## src/rtl/triangle_scheduler.sv

```systemverilog
`default_nettype none
// ============================================================================
// Module   : triangle_scheduler
// Brief    : Walks one frame of scene triangles, resolves the three vertex
//            indices through the vertex table and issues one triangle per
//            valid/ready handshake towards the transform/raster pipeline.
// Revision : 1.0 - initial release
// ============================================================================
// Packing of the geometry buses (scene_objects side and tri_* outputs):
//   vertex   [29:0] = {x[9:0], y[9:0], z[9:0]}            (each signed)
//   triangle [20:0] = {v0[2:0], v1[2:0], v2[2:0], r, g, b} (colour 4b each)
//   tri_color[11:0] = {r, g, b}
// ============================================================================
module triangle_scheduler #(
    parameter int MAX_TRIS = 12
) (
    input  logic                        clk,
    input  logic                        rst,
    input  logic                        frame_start,
    input  logic [1:0]                  model_select_in,
    output logic [1:0]                  model_sel,
    input  logic [7:0][29:0]            scene_vertices,
    input  logic [MAX_TRIS-1:0][20:0]   scene_triangles,
    input  logic [3:0]                  num_triangles,
    output logic                        tri_valid,
    input  logic                        tri_ready,
    output logic [29:0]                 tri_v0,
    output logic [29:0]                 tri_v1,
    output logic [29:0]                 tri_v2,
    output logic [11:0]                 tri_color,
    output logic [3:0]                  tri_index,
    output logic                        tri_last,
    output logic                        frame_done,
    output logic                        busy,
    output logic                        overrun
);

    // ------------------------------------------------------------------------
    // Constants
    // ------------------------------------------------------------------------
    localparam logic [1:0] c_ST_IDLE  = 2'd0;
    localparam logic [1:0] c_ST_FETCH = 2'd1;
    localparam logic [1:0] c_ST_ISSUE = 2'd2;
    localparam logic [1:0] c_ST_DONE  = 2'd3;

    localparam int         c_IDX_W    = (MAX_TRIS > 1) ? $clog2(MAX_TRIS) : 1;
    localparam logic [4:0] c_MAX_CNT  = 5'(MAX_TRIS);

    // ------------------------------------------------------------------------
    // State and registered outputs
    // ------------------------------------------------------------------------
    logic [1:0]  r_state;
    logic [3:0]  r_idx;
    logic [3:0]  r_count;
    logic        r_first;       // first FETCH of the frame: count is re-sampled
    logic [1:0]  r_model_sel;
    logic        r_tri_valid;
    logic [29:0] r_tri_v0;
    logic [29:0] r_tri_v1;
    logic [29:0] r_tri_v2;
    logic [11:0] r_tri_color;
    logic [3:0]  r_tri_index;
    logic        r_tri_last;
    logic        r_frame_done;
    logic        r_busy;
    logic        r_overrun;

    // ------------------------------------------------------------------------
    // Combinational helpers
    // ------------------------------------------------------------------------
    logic [3:0]  w_num_clamped;
    logic [3:0]  w_count;
    logic [20:0] w_tri;

    // Clamp the source count, pick the count that is valid in this FETCH and
    // look up the current triangle.
    always_comb begin
        w_num_clamped = ({1'b0, num_triangles} > c_MAX_CNT) ? c_MAX_CNT[3:0]
                                                            : num_triangles;
        // The geometry source reacts combinationally to model_sel, so the
        // count seen in the first FETCH of a frame is the authoritative one.
        w_count       = r_first ? w_num_clamped : r_count;
        w_tri         = scene_triangles[r_idx[c_IDX_W-1:0]];
    end

    // Frame sequencer: IDLE -> (FETCH -> ISSUE)* -> DONE -> IDLE.
    always_ff @(posedge clk) begin
        if (rst) begin
            r_state      <= c_ST_IDLE;
            r_idx        <= 4'd0;
            r_count      <= 4'd0;
            r_first      <= 1'b0;
            r_model_sel  <= 2'd0;
            r_tri_valid  <= 1'b0;
            r_tri_v0     <= 30'd0;
            r_tri_v1     <= 30'd0;
            r_tri_v2     <= 30'd0;
            r_tri_color  <= 12'd0;
            r_tri_index  <= 4'd0;
            r_tri_last   <= 1'b0;
            r_frame_done <= 1'b0;
            r_busy       <= 1'b0;
            r_overrun    <= 1'b0;
        end else begin
            r_frame_done <= 1'b0;

            // A request outside IDLE is dropped but remembered.
            if (frame_start && (r_state != c_ST_IDLE)) begin
                r_overrun <= 1'b1;
            end

            case (r_state)
                c_ST_IDLE: begin
                    if (frame_start) begin
                        r_model_sel <= model_select_in;
                        r_count     <= w_num_clamped;
                        r_first     <= 1'b1;
                        r_idx       <= 4'd0;
                        r_overrun   <= 1'b0;
                        r_busy      <= 1'b1;
                        r_state     <= c_ST_FETCH;
                    end
                end

                c_ST_FETCH: begin
                    r_count <= w_count;
                    r_first <= 1'b0;
                    if (w_count == 4'd0) begin
                        r_frame_done <= 1'b1;
                        r_state      <= c_ST_DONE;
                    end else begin
                        r_tri_v0    <= scene_vertices[w_tri[20:18]];
                        r_tri_v1    <= scene_vertices[w_tri[17:15]];
                        r_tri_v2    <= scene_vertices[w_tri[14:12]];
                        r_tri_color <= w_tri[11:0];
                        r_tri_index <= r_idx;
                        r_tri_last  <= (r_idx == (w_count - 4'd1));
                        r_tri_valid <= 1'b1;
                        r_state     <= c_ST_ISSUE;
                    end
                end

                c_ST_ISSUE: begin
                    // Outputs are frozen here until the consumer accepts.
                    if (tri_ready) begin
                        r_tri_valid <= 1'b0;
                        if (r_tri_last) begin
                            r_frame_done <= 1'b1;
                            r_state      <= c_ST_DONE;
                        end else begin
                            r_idx   <= r_idx + 4'd1;
                            r_state <= c_ST_FETCH;
                        end
                    end
                end

                c_ST_DONE: begin
                    r_busy  <= 1'b0;
                    r_state <= c_ST_IDLE;
                end

                default: begin
                    r_state <= c_ST_IDLE;
                end
            endcase
        end
    end

    // ------------------------------------------------------------------------
    // Output mapping
    // ------------------------------------------------------------------------
    assign model_sel  = r_model_sel;
    assign tri_valid  = r_tri_valid;
    assign tri_v0     = r_tri_v0;
    assign tri_v1     = r_tri_v1;
    assign tri_v2     = r_tri_v2;
    assign tri_color  = r_tri_color;
    assign tri_index  = r_tri_index;
    assign tri_last   = r_tri_last;
    assign frame_done = r_frame_done;
    assign busy       = r_busy;
    assign overrun    = r_overrun;

endmodule
`default_nettype wire

```

## config.mk

```make
export PLATFORM = ihp-sg13g2
export DESIGN_NAME = triangle_scheduler
export DESIGN_NICKNAME = d
export VERILOG_FILES = /design/src/rtl/triangle_scheduler.sv
export SDC_FILE = /design/constraint.sdc
export NUM_CORES = 1
export LEC_CHECK = 0
export ABC_AREA = 0
export BUFFER_PORTS_ARGS = -buffer_cell sg13g2_buf_1
export CAP_MARGIN = 30
export CORE_MARGIN = 30
export CORE_UTILIZATION = 34
export CTS_BUF_LIST = sg13g2_buf_8
export CTS_CLUSTER_DIAMETER = 80
export DETAILED_ROUTE_END_ITERATION = 10
export GPL_ROUTABILITY_DRIVEN = 0
export GPL_TIMING_DRIVEN = 1
export SYNTH_ARGS = -nofsm -noshare
export SYNTH_HDL_FRONTEND = slang
export SYNTH_SLANG_ARGS = --single-unit
export TNS_END_PERCENT = 50
```

## constraint.sdc

```tcl
create_clock -name clk -period 4.6 [get_ports clk]
set_input_delay 0.69 -clock clk [delete_from_list [all_inputs] [get_ports clk]]
set_output_delay 0.69 -clock clk [all_outputs]
set_load 0.1 [all_outputs]
```

==> metrics.md, run 1 <==
| Metric | Value |
|---|---|
| Die X | `332 um` |
| Share of cells above drive strength 1 | `~6%` |
| Slew Limit Headroom | `slightly above 60%` |
| Die Footprint | `between 100000 and 150000 um^2` |
| Period utilization | `around 74%` |
| Metal4 WL | `4390 um` |
| Worst Setup Start Kind | `flop` |
| Crit-path slowest cell | `buf_1` |
| PD cells | `141 nW/um^2` |
| Min cycle time layout | `approximately 3.4 ns` |
| Largest net degree at the start of global routing | `17` |
| Die height | `~330 um` |
| Worst-Skew Late Latency | `around 0.32 ns` |
| # fillers | `roughly 4600` |
| Grt ovf | `0` |
| Setup ws final | `approximately 1.2 ns` |
| Worst path cell trace | `buf_2 > buf_1 > buf_1 > mux4_1 > a22oi_1 > and2_2 > buf_4 > buf_1 > buf_1 > mux4_1 > nor2_1 > nor4_2` |
| Top Ports | `between 600 and 700` |
| RSZ-0062 raised after global routing | `false` |
| Clk slew on worst S/H paths | `roughly 0.030 ns` |
| DRT antenna net count | `0` |
| P_sw | `approximately 1.4 mW` |
| Initial detailed-routing violation count | `between 800 and 900` |
| Leading area contributor after synthesis | `dfrbpq_1` |
| Top cells by area, synth | `dfrbpq_1 (24%), mux4_1 (17%), mux2_1 (14%)` |
| Yosys warns | `1` |
| # resized after CTS | `0` |
| Register area | `about 6000 um^2` |
| Number of setup violations in the final report | `0` |
| Vias | `about 15000` |
| Most common cell in the netlist | `mux2_1` |
| Max-fanout violation count | `1` |
| 1st-pass router iterations | `4` |
| Switching portion of total power | `about a third` |
| Initial antenna violation count | `0` |
| Postcts setup bufs | `0` |
| Yosys cell types | `37` |
| Post-synthesis area per instance | `approximately 17 um^2` |
| Critical path class | `flop to flop` |
| Bufs on Longest Clock Path | `3` |
| Drt drc | `0` |
| Routed len/inst | `~43 um` |
| DRT Wirelength | `97500 um` |
| Internal power | `~2.9 mW` |
| CTS buffer count | `between 40 and 50` |
| Lkg Pwr | `approximately 2800 nW` |
| Worst Skew | `~0.0084 ns` |
| GRT Overall Usage | `~11%` |
| Post-synth top flop | `dfrbpq_1` |
| WL Metal2 | `44800 um` |
| Vias per cell | `6.50` |
| Part of the power in the clock network | `approximately 28%` |
| Initial Util | `around 35%` |
| Nets | `roughly 2800` |
| Synth cell count leaders | `mux2_1 (199), o21ai_1 (159), dfrbpq_1 (124), nor2_1 (117), mux4_1 (113)` |
| VDD IR-drop max | `3.45 mV` |
| Port bufs | `a little over 600` |
| Synthesis-to-finish area growth | `19.8%` |
| Row count | `slightly above 70` |
| Max-Cap Viols | `0` |
| Crit Path Max Fanout | `8` |
| DP Wirelength | `about 84000 um` |
| Final Hold Fails | `0` |
| Well tap count | `0` |
| Synthesized area | `roughly 25000 um^2` |
| Gate Count Post-Synth | `approximately 1400` |
| CP Capture Type | `flop` |
| Synthesis-stage register bit count | `roughly 120` |
| Outcome | `finished, violations left` |
| CTS tree | `built` |
| Yosys top cell area share | `between 20% and 30%` |
| Number of global-route vias before repair | `around 15000` |
| DP Worst Slack | `~1.2 ns` |
| Failing checks | `max-fanout violations` |
| Max Fclk | `295 MHz` |
| Combinational share of power | `32.6%` |
| Highest routed layer | `Metal5` |
| Worst Tran Pin Value | `~1 ns` |
| Seq/Total Area, Yosys | `between 20% and 30%` |
| Metal3 routed WL | `between 40000 and 50000 um` |
| Clock root cell | `buf_8` |
| Sequential Power Share | `a little under 40%` |
| H-tree depth | `5` |
| Req. time, crit path | `roughly 4.8 ns` |
| Total Neg Setup Slack | `0 ns` |
| Multi-input logic area | `between 15000 and 20000 um^2` |
| CTS Sinks | `124` |
| Hold Crit Class | `flop to flop` |
| CP peak stage delay | `0.36 ns` |
| Hold-fix buffers, CTS | `0` |
| First-pass GRT wire length | `135000 um` |
| Core footprint | `72900 um^2` |
| # diodes | `0` |
| Most used cell, CP | `buf_1` |
| Crit path DAT | `about 3.6 ns` |
| Final Max Slew Viols | `0` |
[worst paths after layout]
path                            slack, ns  cells after the start            to         start
worst max-delay path                 1.21                     12    tri_v2[28]      r_idx[0]
worst min-delay path                 0.29                      2  model_sel[1]  model_sel[1]
worst max register to register       1.21                     12    tri_v2[28]      r_idx[0]
worst min register to register       0.29                      2  model_sel[1]  model_sel[1]
[metal layers]
layer / global-route usage (%) / vias to the layer above
Metal1: - / 7065
Metal2: 24.9 / 7026
Metal3: 19.7 / 559
Metal4: 0.577 / 2
Metal5: 0 / -
[sequential cells by signal, summed over array words and instances (netlist names)]
name and cells:
tri_valid 1, tri_v1 30, tri_last 1, model_sel 2, overrun 1, r_idx 4
r_state 2, busy 1, tri_v2 30, frame_done 1, r_count 4, tri_color 12
tri_v0 30, r_first 1, tri_index 4
[area by class of cell]
type	instances	share of cell area, %
Clock buffer	49	3.83
Clock inverter	4	0.0721
Inverter	31	0.589
Multi-Input combinational cell	1119	53.1
Sequential cell	124	20.1
Tie cell	124	2.98
Timing Repair Buffer	802	19.3
[layout by cell type, fill, tap and decap left out, drive strengths merged]
cell,n
nand2b,55
a21oi,39
inv,35
nand3,38
mux2,199
buf,851
nor3,19
a221oi,19
nand4,24
a21o,7
nor2b,47
and2,62
xnor2,5
o21ai,159
tiehi,124
nand3b,1
and4,1
nand2,77
and3,10
mux4,113
nor4,55
a22oi,67
dfrbpq,124
nor2,121
or2,1
[power groups by stage]
stage / Sequential (mW) / Clock [mW] / Combinational (mW)
after global routing: 1.68 / 1.27 / 1.47
after floorplan: 2.05 / 0 / 0.707
final: 1.67 / 1.20 / 1.39
after detailed placement: 1.68 / 0 / 1.38
after CTS: 1.67 / 1.21 / 1.38
after global placement: 1.68 / 0 / 1.36
[metrics by stage]
step,cells,util [%],power [mW],hold WS [ns],cell area (um^2)
floorplan,1567,-,2.76,0.278,26100
global placement,2200,39.8,3.04,0.285,29000
detailed placement,2200,39.8,3.06,0.288,29000
CTS,2253,41.4,4.26,0.295,30200
global route,2253,41.4,4.42,0.313,30200
finish,2253,41.4,4.25,0.290,30200
[critical path, delay by kind of cell, from the launching register on]
| kind | cells | cell delay [ns] |
|---|---|---|
| AOI/OAI and AO/OA | 1 | 0.34 |
| buffers and inverters | 6 | 1.57 |
| DFF | 1 | 0.31 |
| muxes | 2 | 0.61 |
| and+or+nand+nor | 3 | 0.43 |
[cells by family (layout without fill, tap and decap cells)]
family | count (synthesis) | in the layout | synth area share (%)
AO/OA/AOI/OAI | 291 | 291 | 11.5
AND/OR/NAND/NOR | 511 | 511 | 20.4
other | 1 | 124 | 0.0288
buffers and inverters | 200 | 886 | 12.2
XOR/XNOR | 5 | 5 | 0.288
multiplexers | 312 | 312 | 31.4
flip-flops | 124 | 124 | 24.1
No activity file was read; power rests on OpenSTA's default activity.
==> inputs of run 2 (changes only) <==
Clock period 4.6 ns to 3.4 ns, I/O delays scaled along.
==> run 2 against run 1 <==
Net effect: the flow still finishes with violations (max-fanout violations); core utilization grew 0.27 points; register-to-register slack worse by 0.64 ns; sequential power increased by 35%; via count about the same; first-iteration DRC count rose by 14%; count of clock-buffer cells in the layout unchanged; wire length rose by 1.6%; cell count up 0.84%; critical path depth fell by 2; clock skew grew 0.0013 ns; clock power rose by 35%; critical path type unchanged.
==> metrics.md, run 2 (synthesis gave the netlist of run 1 again) <==
| Metric | Value |
|---|---|
| Outcome | `finished, violations left` |
| Failing checks | `max-fanout violations` |
| Initial detailed-routing violation count | `~1000` |
| Max-Cap Viols | `0` |
| Die height | `~330 um` |
| Clock root cell | `buf_8` |
| RSZ-0062 raised after global routing | `false` |
| CTS tree | `built` |
| Crit Path Max Fanout | `8` |
| # resized after CTS | `0` |
| Number of global-route vias before repair | `15272` |
| R2r endpoint | `tri_v2[21]` |
| Synthesis-to-finish area growth | `20.6%` |
| H-tree depth | `5` |
| Initial Util | `between 30% and 40%` |
| Row count | `71` |
| Nets | `approximately 2800` |
| Max Fclk | `roughly 350 MHz` |
| Multi-input logic area | `around 16000 um^2` |
| Req. time, crit path | `3.60 ns` |
| Commonest non-fill, non-tap cell in the layout | `buf_1` |
| Bufs on Longest Clock Path | `3` |
| # diodes | `0` |
| Vias | `approximately 15000` |
| Final Max Slew Viols | `0` |
| Period utilization | `a little over four fifths` |
| Initial antenna violation count | `0` |
| Worst reg2reg setup slack | `approximately 0.57 ns` |
| Die Footprint | `110000 um^2` |
| Share of cells above drive strength 1 | `6.73%` |
| Grt ovf | `0` |
| Final Cell Area | `roughly 30000 um^2` |
| Most frequent cells in the layout | `buf_1 (800), mux2_1 (199), o21ai_1 (159)` |
| Min cycle time layout | `2.83 ns` |
| Total Neg Setup Slack | `0 ns` |
| DP Wirelength | `~85000 um` |
| Final Hold Fails | `0` |
| Slew Limit Headroom | `69.5%` |
| Hold Crit Class | `flop to flop` |
| Drt drc | `0` |
| Well tap count | `0` |
| 1st-pass router iterations | `5` |
| Routed len/inst | `43.6 um` |
| Total power | `about 5.8 mW` |
| Clk slew on worst S/H paths | `0.03 ns` |
| Lkg Pwr | `between 2000 and 3000 nW` |
| Largest net degree at the start of global routing | `17` |
| Core footprint | `between 70000 and 80000 um^2` |
| GRT Overall Usage | `roughly 11%` |
| WHS Endpoint | `tri_v2[25]` |
| # fillers | `roughly 4500` |
| Max-fanout violation count | `1` |
| Port bufs | `between 600 and 700` |
| DRT Wirelength | `roughly 99000 um` |
| Worst Hold Launch | `tri_v2[25]` |
| Critical path class | `flop to flop` |
| R2R Path Start | `r_idx[0]` |
| DP Area | `between 20000 and 30000 um^2` |
| Worst Setup Start Kind | `flop` |
| CTS buffer count | `a little under 50` |
| Postcts setup bufs | `0` |
| DRT antenna net count | `0` |
| CP Capture Type | `flop` |
| Final cell count without fillers | `~2300` |
| Vias per cell | `approximately 6.5` |
| Worst Tran Pin Value | `between 0.7 and 0.8 ns` |
| Worst-Skew Late Latency | `between 0.3 and 0.4 ns` |
| Number of setup violations in the final report | `0` |
| VDD IR-drop max | `4.60 mV` |
| Crit path DAT | `~3.0 ns` |
| Top Ports | `~620` |
| Placed Cells | `2219` |
| First-pass GRT wire length | `~140000 um` |
| CTS Sinks | `roughly 120` |
| R2R cell count | `10` |
| Register area | `6070 um^2` |
| Hold-fix buffers, CTS | `0` |
| WHS Path Cells | `2` |
| PD cells | `approximately 190 nW/um^2` |
| Worst Skew | `around 0.0097 ns` |
| Die X | `between 300 and 400 um` |
run 2: worst max-delay path, stage by stage (launching register included):
cell	delay, ns
dfrbpq_1	0.36
buf_1	0.25
buf_1	0.33
mux4_1	0.31
a22oi_1	0.21
and2_2	0.27
buf_1	0.24
buf_1	0.29
mux4_1	0.29
nor2_1	0.08
nor4_2	0.06
run 2: cell type report:
cell class                 count  area share (%)
clock buffer                  49            3.80
clock inverter                 4          0.0717
inverter                      31           0.585
multi-input combinational   1119            52.7
sequential                   124            20.0
tie                          124            2.96
timing repair buffer         821            19.8
run 2: worst max path at each step:
stage,from,to,slack [ns],cells after the start
6_report,r_idx[0],tri_v2[21],0.57,10
5_1_grt,r_idx[0],tri_v2[14],0.32,11
4_1_cts,r_idx[0],tri_v0[18],0.53,8
3_5_place_dp,r_idx[0],tri_v2[17],0.56,11
3_3_place_gp,scene_triangles[83],tri_v0[18],0.58,9
2_1_floorplan,num_triangles[2],tri_v0[16],1.60,12
run 2: per-stage QoR:
stage                     setup slack [ns]  util, %  hold slack, ns
final                                0.571     41.7           0.290
after global routing                 0.317     41.7           0.313
after CTS                            0.535     41.7           0.294
after detailed placement             0.560     40.1           0.286
after global placement               0.577     40.1           0.279
after floorplan                       1.60        -           0.278
run 2: power breakdown:
part	switching, mW	internal [mW]
clock network	0.566	1.06
logic	1.25	0.645
registers	0.0632	2.20
total	1.88	3.90
run 2: per-layer routing:
metal   GRT usage (%)  vias to the layer above  routed length, um
Metal5              0                        -                195
Metal4          0.152                       25               3780
Metal3           20.6                      584              49900
Metal2           25.1                     6950              45200
Metal1              -                     7097                  -
